<file path="src/rtl/wb_stream_bridge.sv">
// Wishbone classic responder that bridges register accesses onto a 32-bit TX/RX stream pair.
// Loopback (CONTROL[4]) is compiled in only when WB_STREAM_BRIDGE_LOOPBACK_EN is defined.
module wb_stream_bridge #(
    parameter int DEPTH_LOG2 = 4,
    parameter int DATA_WIDTH = 32
) (
    input  logic                  clk,
    input  logic                  rst_n,
    input  logic                  i_wbs_cyc,
    input  logic                  i_wbs_stb,
    input  logic                  i_wbs_we,
    input  logic [3:0]            i_wbs_sel,
    input  logic [31:0]           i_wbs_adr,
    input  logic [DATA_WIDTH-1:0] i_wbs_dat,
    output logic [DATA_WIDTH-1:0] o_wbs_dat,
    output logic                  o_wbs_ack,
    output logic                  o_wbs_int,
    output logic [DATA_WIDTH-1:0] o_tx_data,
    output logic                  o_tx_valid,
    input  logic                  i_tx_ready,
    input  logic [DATA_WIDTH-1:0] i_rx_data,
    input  logic                  i_rx_valid,
    output logic                  o_rx_ready
);
    localparam int DEPTH = 1 << DEPTH_LOG2;
    localparam int PW    = DEPTH_LOG2 + 1;
    localparam logic [PW-1:0] DEPTH_P = PW'(DEPTH);

    // RX storage is addressed by the full pointer so the skid entry beyond DEPTH has a home.
    logic [DATA_WIDTH-1:0] r_tx_mem [DEPTH];
    logic [DATA_WIDTH-1:0] r_rx_mem [2*DEPTH];

    logic                  r_ack;
    logic [DATA_WIDTH-1:0] r_dat;
    logic                  r_int;
    logic [1:0]            r_en;
    logic [7:0]            r_thresh;
    logic                  r_tx_flush;
    logic                  r_rx_flush;
    logic                  r_tx_ovf;
    logic                  r_rx_udf;
    logic [PW-1:0]         r_tx_wr;
    logic [PW-1:0]         r_tx_rd;
    logic [PW-1:0]         r_rx_wr;
    logic [PW-1:0]         r_rx_rd;
    logic [DATA_WIDTH-1:0] r_tx_data;
    logic                  r_rx_ready;

    logic                  w_lb;
    logic                  w_req;
    logic                  w_wr;
    logic                  w_rd;
    logic                  w_ctrl_wr;
    logic                  w_stat_wr;
    logic                  w_thr_wr;
    logic                  w_data_wr;
    logic                  w_data_rd;
    logic [PW-1:0]         w_tx_count;
    logic [PW-1:0]         w_rx_count;
    logic                  w_tx_full;
    logic                  w_tx_empty;
    logic                  w_rx_empty;
    logic                  w_tx_push;
    logic                  w_tx_pop;
    logic                  w_tx_ready;
    logic                  w_rx_push;
    logic                  w_rx_pop;
    logic [DATA_WIDTH-1:0] w_rx_data;
    logic [PW-1:0]         w_tx_wr_next;
    logic [PW-1:0]         w_tx_rd_next;
    logic [PW-1:0]         w_rx_wr_next;
    logic [PW-1:0]         w_rx_rd_next;
    logic [DATA_WIDTH-1:0] w_tx_head_next;
    logic [DATA_WIDTH-1:0] w_ctrl_rd;
    logic [DATA_WIDTH-1:0] w_stat_rd;
    logic                  w_int_next;
    logic                  w_unused;

    assign w_unused = ^{i_wbs_sel, i_wbs_adr[31:2]};

`ifdef WB_STREAM_BRIDGE_LOOPBACK_EN
    logic r_lb;
    always_ff @(posedge clk or negedge rst_n) begin
        if (!rst_n) begin
            r_lb <= 1'b0;
        end else if (w_ctrl_wr) begin
            r_lb <= i_wbs_dat[4];
        end
    end
    assign w_lb = r_lb;
`else
    assign w_lb = 1'b0;
`endif

    assign w_req     = i_wbs_cyc & i_wbs_stb & ~r_ack;
    assign w_wr      = w_req & i_wbs_we;
    assign w_rd      = w_req & ~i_wbs_we;
    assign w_ctrl_wr = w_wr & (i_wbs_adr[1:0] == 2'd0);
    assign w_stat_wr = w_wr & (i_wbs_adr[1:0] == 2'd1);
    assign w_thr_wr  = w_wr & (i_wbs_adr[1:0] == 2'd2);
    assign w_data_wr = w_wr & (i_wbs_adr[1:0] == 2'd3);
    assign w_data_rd = w_rd & (i_wbs_adr[1:0] == 2'd3);

    // Full/empty decisions use the occupancy at the start of the cycle.
    assign w_tx_count = r_tx_wr - r_tx_rd;
    assign w_rx_count = r_rx_wr - r_rx_rd;
    assign w_tx_full  = (w_tx_count >= DEPTH_P);
    assign w_tx_empty = (w_tx_count == '0);
    assign w_rx_empty = (w_rx_count == '0);

    assign w_tx_ready = w_lb ? (r_rx_ready & ~r_rx_flush) : i_tx_ready;
    assign w_tx_push  = w_data_wr & ~w_tx_full;
    assign w_tx_pop   = ~w_tx_empty & w_tx_ready & ~r_tx_flush;
    assign w_rx_push  = w_lb ? w_tx_pop : (i_rx_valid & r_rx_ready & ~r_rx_flush);
    assign w_rx_pop   = w_data_rd & ~w_rx_empty;
    assign w_rx_data  = w_lb ? r_tx_data : i_rx_data;

    assign w_tx_wr_next = r_tx_flush ? '0 : r_tx_wr + {{(PW-1){1'b0}}, w_tx_push};
    assign w_tx_rd_next = r_tx_flush ? '0 : r_tx_rd + {{(PW-1){1'b0}}, w_tx_pop};
    assign w_rx_wr_next = r_rx_flush ? '0 : r_rx_wr + {{(PW-1){1'b0}}, w_rx_push};
    assign w_rx_rd_next = r_rx_flush ? '0 : r_rx_rd + {{(PW-1){1'b0}}, w_rx_pop};

    // A word written into a slot that becomes the head this cycle bypasses the array.
    assign w_tx_head_next = (w_tx_push && (w_tx_rd_next == r_tx_wr)) ? i_wbs_dat
                          : r_tx_mem[w_tx_rd_next[DEPTH_LOG2-1:0]];

    assign w_ctrl_rd = {27'b0, w_lb, 2'b00, r_en};
    assign w_stat_rd = {r_tx_ovf, r_rx_udf, 6'b0, 8'(w_tx_count), 8'b0, 8'(w_rx_count)};

    assign w_int_next = (r_en[0] & (r_thresh != 8'd0) & (8'(w_rx_count) >= r_thresh))
                      | (r_en[1] & (r_tx_ovf | r_rx_udf));

    always_ff @(posedge clk) begin
        if (w_tx_push) begin
            r_tx_mem[r_tx_wr[DEPTH_LOG2-1:0]] <= i_wbs_dat;
        end
        if (w_rx_push) begin
            r_rx_mem[r_rx_wr] <= w_rx_data;
        end
    end

    always_ff @(posedge clk or negedge rst_n) begin
        if (!rst_n) begin
            r_ack <= 1'b0;
            r_dat <= '0;
        end else begin
            if (!i_wbs_cyc) begin
                r_ack <= 1'b0;
            end else if (w_req) begin
                r_ack <= 1'b1;
            end else if (!i_wbs_stb) begin
                r_ack <= 1'b0;
            end
            if (w_rd) begin
                case (i_wbs_adr[1:0])
                    2'd0:    r_dat <= w_ctrl_rd;
                    2'd1:    r_dat <= w_stat_rd;
                    2'd2:    r_dat <= {24'b0, r_thresh};
                    default: r_dat <= w_rx_empty ? '0 : r_rx_mem[r_rx_rd];
                endcase
            end
        end
    end

    always_ff @(posedge clk or negedge rst_n) begin
        if (!rst_n) begin
            r_en       <= '0;
            r_thresh   <= '0;
            r_tx_flush <= 1'b0;
            r_rx_flush <= 1'b0;
            r_tx_ovf   <= 1'b0;
            r_rx_udf   <= 1'b0;
            r_int      <= 1'b0;
        end else begin
            r_tx_flush <= w_ctrl_wr & i_wbs_dat[2];
            r_rx_flush <= w_ctrl_wr & i_wbs_dat[3];
            if (w_ctrl_wr) begin
                r_en <= i_wbs_dat[1:0];
            end
            if (w_thr_wr) begin
                r_thresh <= i_wbs_dat[7:0];
            end
            if (w_stat_wr && i_wbs_dat[31]) begin
                r_tx_ovf <= 1'b0;
            end
            if (w_stat_wr && i_wbs_dat[30]) begin
                r_rx_udf <= 1'b0;
            end
            if (w_data_wr && w_tx_full) begin
                r_tx_ovf <= 1'b1;
            end
            if (w_data_rd && w_rx_empty) begin
                r_rx_udf <= 1'b1;
            end
            r_int <= w_int_next;
        end
    end

    // Ready lags occupancy by one cycle; the extra RX slot absorbs the resulting skid beat.
    always_ff @(posedge clk or negedge rst_n) begin
        if (!rst_n) begin
            r_tx_wr    <= '0;
            r_tx_rd    <= '0;
            r_rx_wr    <= '0;
            r_rx_rd    <= '0;
            r_tx_data  <= '0;
            r_rx_ready <= 1'b0;
        end else begin
            r_tx_wr    <= w_tx_wr_next;
            r_tx_rd    <= w_tx_rd_next;
            r_rx_wr    <= w_rx_wr_next;
            r_rx_rd    <= w_rx_rd_next;
            r_tx_data  <= w_tx_head_next;
            r_rx_ready <= ~(w_rx_count >= DEPTH_P);
        end
    end

    assign o_wbs_ack  = r_ack;
    assign o_wbs_dat  = r_dat;
    assign o_wbs_int  = r_int;
    assign o_tx_data  = r_tx_data;
    assign o_tx_valid = ~w_tx_empty & ~w_lb;
    assign o_rx_ready = r_rx_ready & ~w_lb;

endmodule

</file>
<file path="config.mk">
export PLATFORM = asap7
export DESIGN_NAME = wb_stream_bridge
export DESIGN_NICKNAME = d
export VERILOG_FILES = /design/src/rtl/wb_stream_bridge.sv
export SDC_FILE = /design/constraint.sdc
export NUM_CORES = 2
export LEC_CHECK = 0
export BUFFER_PORTS_ARGS = -buffer_cell BUFx4_ASAP7_75t_R
export CAP_MARGIN = 20
export CORE_MARGIN = 0.75
export CORE_UTILIZATION = 40
export CORNER = BC
export DETAILED_ROUTE_END_ITERATION = 10
export SLEW_MARGIN = 20
export SYNTH_ARGS = -nofsm -noshare
export SYNTH_HDL_FRONTEND = slang
export SYNTH_SLANG_ARGS = --single-unit
</file>
<file path="constraint.sdc">
# times in ps, capacitances in fF
create_clock -name clk -period 930 [get_ports clk]
set_input_delay 93 -clock clk [delete_from_list [all_inputs] [get_ports clk]]
set_output_delay 93 -clock clk [all_outputs]
set_load 1 [all_outputs]
</file>
After elaboration in Yosys (flattened, before gate mapping) --
Memory sizes are Yosys's and may differ from the RTL's. Cells that the tools add are included.
Word-level totals: word-level logic and storage cells 90, bits in writable memories 1536, register bits 101, output and inout port bits 68, memories 2, input bits 107
Cells by class: $lt $le $gt $ge 3, equality and inequality tests 5, reduce and logical (&&, ||, !) cells 11, muxes and demuxes 18, add/sub/neg operators 6, bitwise operators 30
Memory list:
- r_rx_mem | words 32, bits a word 32, read ports 1, clocked after memory_dff 0, write ports 1, line 31 | logic [DATA_WIDTH-1:0] r_rx_mem [2*DEPTH];
- r_tx_mem | words 16, bits a word 32, read ports 1, clocked after memory_dff 0, write ports 1, line 30 | logic [DATA_WIDTH-1:0] r_tx_mem [DEPTH];
Operator list (number):
- $pmux W32 S3 | 1
- $mux W32 | 2
- $add A5 B1 Y5 | 4
- $and A1 B1 Y1 | 20
- $mux W5 | 4
- $mux W1 | 11
- $ge A5 B5 Y1 const B | 2
- $logic_not A5 Y1 | 2
- $sub A5 B5 Y5 | 2
- $ge A5 B8 Y1 | 1
- $not A1 Y1 | 8
- $reduce_bool A8 Y1 | 1
- $eq A5 B5 Y1 | 1
- $logic_and A1 B1 Y1 | 5
- $eq A2 B2 Y1 const B | 2
- $reduce_bool A2 Y1 | 2
- $ne A3 B2 Y1 const B | 1
- $eq A2 B1 Y1 const B | 1
- $logic_not A2 Y1 | 1
- $or A1 B1 Y1 | 2

Depth between registers and ports, before layout --
depth after elaboration 10, depth in mapped cells 19

Worst setup path after synthesis --
No wires, ideal clock.
path kind flip-flop to flip-flop, start reg r_rx_rd[0], end reg r_rx_rd[4], cell stages (with the launch flop) 20, arrival time 419.7 ps, library setup time 14.6 ps, path slack 495.6 ps, cells stage by stage DFFASRHQNx1 -> BUFx2 -> INVx1 -> BUFx2 -> BUFx2 -> BUFx2 -> NAND2x1 -> FAx1 -> INVx1 -> FAx1 -> FAx1 -> XNOR2x2 -> XNOR2x2 -> OR5x1 -> AND3x1 -> NAND2x1 -> OR3x1 -> OR3x1 -> XNOR2x2 -> AND2x2
Between the ends: word-level cells in the longest chain between the ends 6
RTL lines:
- from (decl) | line 45 | logic [PW-1:0] r_rx_rd;
- from (signal assigned) | line 212 | r_rx_rd <= w_rx_rd_next;
- $sub A5 B5 Y5 | line 106 | assign w_rx_count = r_rx_wr - r_rx_rd;
- $logic_not A5 Y1 | line 109 | assign w_rx_empty = (w_rx_count == '0);
- $not A1 Y1 | line 115 | assign w_rx_pop = w_data_rd & ~w_rx_empty;
- $and A1 B1 Y1 | line 115
- $add A5 B1 Y5 (*) | line 121 | assign w_rx_rd_next = r_rx_flush ? '0 : r_rx_rd + {{(PW-1){1'b0}}, w_rx_pop};
- $mux W5 (*) | line 121
- net w_rx_rd_next[4] | line 72 | logic [PW-1:0] w_rx_rd_next;
Mark *: on every way through the listed nets, which the timed path passes. The rest lies on a longest branch. A chain may end at the register's enable or synchronous reset.

Final worst setup path --
start reg r_tx_rd[1], end reg r_tx_data[14], in the netlist o_tx_data[14]
Between the ends: word-level cells in the longest chain between the ends 10
RTL lines:
- from (decl) | line 43 | logic [PW-1:0] r_tx_rd;
- from (signal assigned) | line 210 | r_tx_rd <= w_tx_rd_next;
- branches (longest 9 deep; another with $mem_v2 Z16 W32)
- $mux W32 (*) | line 124 | assign w_tx_head_next = (w_tx_push && (w_tx_rd_next == r_tx_wr)) ? i_wbs_dat
- net w_tx_head_next[14] | line 73 | logic [DATA_WIDTH-1:0] w_tx_head_next;
- to (signal assigned) | line 213 | r_tx_data <= w_tx_head_next;
- to (decl) | line 46 | logic [DATA_WIDTH-1:0] r_tx_data;
Mark *: on every way through the listed nets, which the timed path passes.

==> metrics.txt <==
# TYPE chip_impl_metric gauge
chip_impl_metric{name="power.leakage",unit="nW"} 722
chip_impl_metric{name="clock.fmax",unit="MHz"} 1380
chip_impl_metric{name="totalWireLength",unit="um"} 26800
chip_impl_metric{name="fin_worst_skew",unit="ps"} 11.4
chip_impl_metric{name="drt_iter0_markers",unit=""} 1773
chip_impl_metric{name="area_delta_synth_final",unit="%"} 3.36
chip_impl_metric{name="worstMarginPinSlew",unit="ps"} 370
chip_impl_metric{name="timing.final.max_slew_violations",unit=""} 57
chip_impl_metric{name="fp-row-count",unit=""} 194
chip_impl_info{name="crit-reg2reg-capture",value="o_tx_data[14]"} 1
chip_impl_metric{name="core",unit="mm^2"} 0.00276
chip_impl_info{name="critical_path_startpoint_category",value="flop"} 1
chip_impl_metric{name="n_antenna_cell",unit=""} 0
chip_impl_metric{name="drc",unit=""} 0
chip_impl_metric{name="finalHoldViolCount",unit=""} 0
chip_impl_metric{name="register_clock_pin_slew_on_the_reported_worst_setup_and_hold_paths",unit="ps"} 13
chip_impl_info{name="tritoncts",value="built"} 1
chip_impl_info{name="timing.critical_path.mode_cell",value="BUFx3"} 1
chip_impl_metric{name="place_hpwl",unit="um"} 14500
chip_impl_metric{name="fin_nets",unit=""} 8324
chip_impl_metric{name="maxCapViolCount",unit=""} 0
chip_impl_metric{name="globalRoute.totalOverflow",unit=""} 0
chip_impl_info{name="cts_root_buf",value="BUFx16f"} 1
chip_impl_info{name="status",value="finished, violations left"} 1
chip_impl_metric{name="r2r_setup_slack",unit="ps"} 208
chip_impl_metric{name="gpl.final_weighted_congestion",unit=""} 0.554
chip_impl_metric{name="number_of_h_tree_branching_levels",unit=""} 3
chip_impl_metric{name="dp_worst_setup_slack",unit="ps"} 175
chip_impl_metric{name="vias_in_the_first_global_route",unit=""} 64600
chip_impl_metric{name="grt_start_max_net_pins",unit=""} 133
chip_impl_metric{name="global_route.usage.m3",unit=""} 0.212
chip_impl_info{name="r2r_start",value="r_tx_rd[1]"} 1
chip_impl_metric{name="cts_hold_buf",unit=""} 0
chip_impl_metric{name="asyncSetResetFlopFracSynth",unit=""} 0.0617
chip_impl_metric{name="design.die.area",unit="mm^2"} 0.00293
chip_impl_metric{name="longest_individual_stage_delay_on_the_worst_path",unit="ps"} 85
chip_impl_metric{name="reg2reg_depth",unit=""} 19
chip_impl_info{name="rsz0062_at_grt",value="false"} 1
chip_impl_metric{name="critical_path_cell_count",unit=""} 19
chip_impl_metric{name="use_m4",unit=""} 0.0228
chip_impl_metric{name="chipWidth",unit="um"} 54.2
chip_impl_info{name="capturing_element_type_of_the_critical_path",value="flop"} 1
chip_impl_metric{name="cts_buffer_depth",unit=""} 3
chip_impl_metric{name="arrival_worst_endpoint",unit="ps"} 790
chip_impl_info{name="globalRoute.busiestLayer",value="M2"} 1
chip_impl_info{name="worst_path_max_delay_cell",value="NAND2x2"} 1
chip_impl_metric{name="placement.io_buffers",unit=""} 140
chip_impl_metric{name="ys_warn_count",unit=""} 1
chip_impl_metric{name="powerDensity",unit="mW/mm^2"} 10500
chip_impl_metric{name="cts_made_buffers",unit=""} 89
chip_impl_metric{name="initial_core_util",unit=""} 0.402
chip_impl_metric{name="die-height",unit="um"} 54.2
chip_impl_metric{name="synth_top_area_share",unit=""} 0.404
chip_impl_metric{name="setup_viol",unit=""} 0
chip_impl_metric{name="critical_path.n_buffers_inverters",unit=""} 9
chip_impl_metric{name="number_of_different_library_cells_in_the_post_synthesis_netlist",unit=""} 49
chip_impl_metric{name="post_cts.resized_instances",unit=""} 0
chip_impl_info{name="path_delay_family",value="buffers and inverters"} 1
chip_impl_metric{name="irDropWorstVdd",unit="uV"} 3910
chip_impl_metric{name="drtPass1Iterations",unit=""} 4
chip_impl_metric{name="grt_util_m2",unit=""} 0.265
chip_impl_info{name="synth_top_area_cell",value="DFFHQNx1"} 1
chip_impl_metric{name="max_slew_margin",unit=""} -0.157
chip_impl_metric{name="worst_ep_required_time",unit="ps"} 998
chip_impl_info{name="critical_setup_path_kind",value="reg -> reg"} 1
chip_impl_metric{name="boundaryPins",unit=""} 175
chip_impl_info{name="synth_top_cells_by_count",value="1,536 x DFFHQNx1, 1,505 x AO21x1, 1,146 x NOR2x1"} 1
chip_impl_metric{name="cts_sinks",unit=""} 1637
chip_impl_metric{name="synth-seq-cells",unit=""} 1637
chip_impl_metric{name="cts.repair_timing.setup_buffer_count",unit=""} 0
chip_impl_metric{name="worstPathMaxFanout",unit=""} 48
chip_impl_metric{name="final.period_utilization",unit=""} 0.776
chip_impl_metric{name="min_period",unit="ps"} 722
chip_impl_info{name="violated_checks",value="max-slew violations"} 1
chip_impl_metric{name="netlist_area",unit="mm^2"} 0.00111
chip_impl_metric{name="netlist_instances",unit=""} 8619
chip_impl_metric{name="syn_area_per_cell",unit="um^2"} 0.129
chip_impl_metric{name="wl_per_cell",unit="um"} 3.02
chip_impl_info{name="min_path_type",value="in -> async"} 1
chip_impl_metric{name="synth-seq-area-share",unit=""} 0.438
chip_impl_metric{name="antenna_left",unit=""} 0
chip_impl_metric{name="num_vias",unit=""} 74200
chip_impl_info{name="netlist_top_cells_area",value="DFFHQNx1 40%, AO21x1 12%, NOR2x1 9.0%"} 1
chip_impl_metric{name="grt_first_pass_wirelength",unit="um"} 38900
chip_impl_metric{name="timing.hold.ws",unit="ps"} 22.5
chip_impl_metric{name="global_route.usage.total",unit=""} 0.105
chip_impl_info{name="postSynth.topFlopCell",value="DFFHQNx1"} 1
chip_impl_info{name="synth_most_common_cell",value="DFFHQNx1"} 1
chip_impl_metric{name="drive_gt1_frac",unit=""} 0.224
chip_impl_metric{name="setup_tns",unit="ps"} 0
chip_impl_info{name="crit_path_cell_trace",value="BUFx3 > INVx1 > BUFx3 > FAx1 > INVx1 > AO21x1 > AO221x1 > AOI221x1 > INVx3 > AOI211x1 > BUFx3 > NAND2x2 > INVx4 > BUFx16f > BUFx6f > AO21x1 > OA211x2 > OR5x1 > OAI21x1"} 1
chip_impl_metric{name="post_drt_via_cell_ratio",unit=""} 8.37
chip_impl_metric{name="post-route-worst-setup-slack",unit="ps"} 208
chip_impl_metric{name="clock_latency",unit="ps"} 88
## per-layer routing
layer | wire, um | up-vias | part of all wire
M1 | - | 27800 | -
M2 | 11200 | 42200 | 0.42
M3 | 12600 | 3951 | 0.47
M4 | 2560 | 309 | 0.095
M5 | 486 | 2 | 0.018
M6 | 0 | 0 | 0
M7 | 0 | - | 0
## flip-flops by register name (all words and copies together), names as in the netlist
register and count:
r_rx_ready 1, o_wbs_ack 1, r_rx_wr 5, r_tx_flush 1, r_rx_flush 1, r_en 2, r_rx_udf 1, o_wbs_int 1
r_rx_rd 5, r_tx_mem 512, r_tx_ovf 1, o_wbs_dat 32, r_tx_wr 5, r_tx_rd 5, r_thresh 8, r_rx_mem 1024
o_tx_data 32
## metrics by stage
step / cell area (um^2) / power (mW) / instances / utilization
2_1_floorplan: 1110 / 9.06 / 8719 / -
3_3_place_gp: 1090 / 9.49 / 8700 / 0.396
3_5_place_dp: 1090 / 9.53 / 8700 / 0.396
4_1_cts: 1140 / 12.1 / 8867 / 0.415
5_1_grt: 1150 / 12.4 / 8873 / 0.416
6_report: 1150 / 12.1 / 8873 / 0.416
## report_power, final
part	internal (mW)	switching [mW]	leakage (nW)
clock	1.55	1.03	51.7
sequential	4.21	0.652	221
combinational	2.54	2.10	450
## cell usage in the layout (no fill, tap or decap), drive strengths merged
cell          n
AO31          3
NAND3         3
DFFASRHQN   101
AO211         1
AOI221        2
MAJ           4
INV         533
CKINVDC       5
AO32         22
OA22          4
BUF         364
DFFHQN     1536
NOR2       1146
AND4         13
OR4           3
AND3        105
AOI22         1
FA            4
AO21       1506
NAND2       849
AOI21        70
OR3         261
OR2          35
OAI22         6
AOI211       93
AND5          4
AND2        332
TIEHI       101
AO22          1
OR5          28
OAI21        37
XNOR2        20
OA21        531
OA211       462
AO221        97
NOR3          1
XOR2          5
## cell families (layout without fill, tap and decap cells)
kind of cell    count (synthesis)  after routing  synth area share
compound gates               2836           2836             0.260
xor+xnor                       25             25           0.00367
fa+ha+maj                       8              8           0.00121
buf+inv                      1332            902            0.0762
flops                        1637           1637             0.438
other cells                     1            101         0.0000394
simple gates                 2780           2780             0.221
## final cells by class
| cell class | instances | area [um^2] |
|---|---|---|
| Fill cell | 12800 | 1610 |
| Multi-Input combinational cell | 5649 | 540 |
| Sequential cell | 1637 | 486 |
| Clock buffer | 130 | 47.0 |
| Timing Repair Buffer | 234 | 24.8 |
| Inverter | 501 | 22.2 |
| Tap cell | 584 | 17.0 |
| Clock inverter | 37 | 5.18 |
| Tie cell | 101 | 4.42 |
## worst reg2reg max path, stage delays in order (launching register included)
cell         delay (ps)
DFFASRHQNx1          39
BUFx3                36
INVx1                28
BUFx3                45
FAx1                 38
INVx1                18
AO21x1               15
AO221x1              25
AOI221x1             31
INVx3                22
AOI211x1             17
BUFx3                46
NAND2x2              98
INVx4                68
BUFx16f              39
BUFx6f               37
AO21x1               41
OA211x2              22
OR5x1                36
OAI21x1               7
## how the worst max path moves through the flow
stage / from / end
4_1_cts: r_tx_rd[1] / o_tx_data[8]
2_1_floorplan: r_rx_rd[0] / r_rx_rd[4]
5_1_grt: r_tx_rd[1] / o_tx_data[14]
3_5_place_dp: r_tx_rd[1] / o_tx_data[14]
6_report: r_tx_rd[1] / o_tx_data[14]
3_3_place_gp: r_tx_rd[1] / o_tx_data[15]
(Power assumes the default switching activity.)
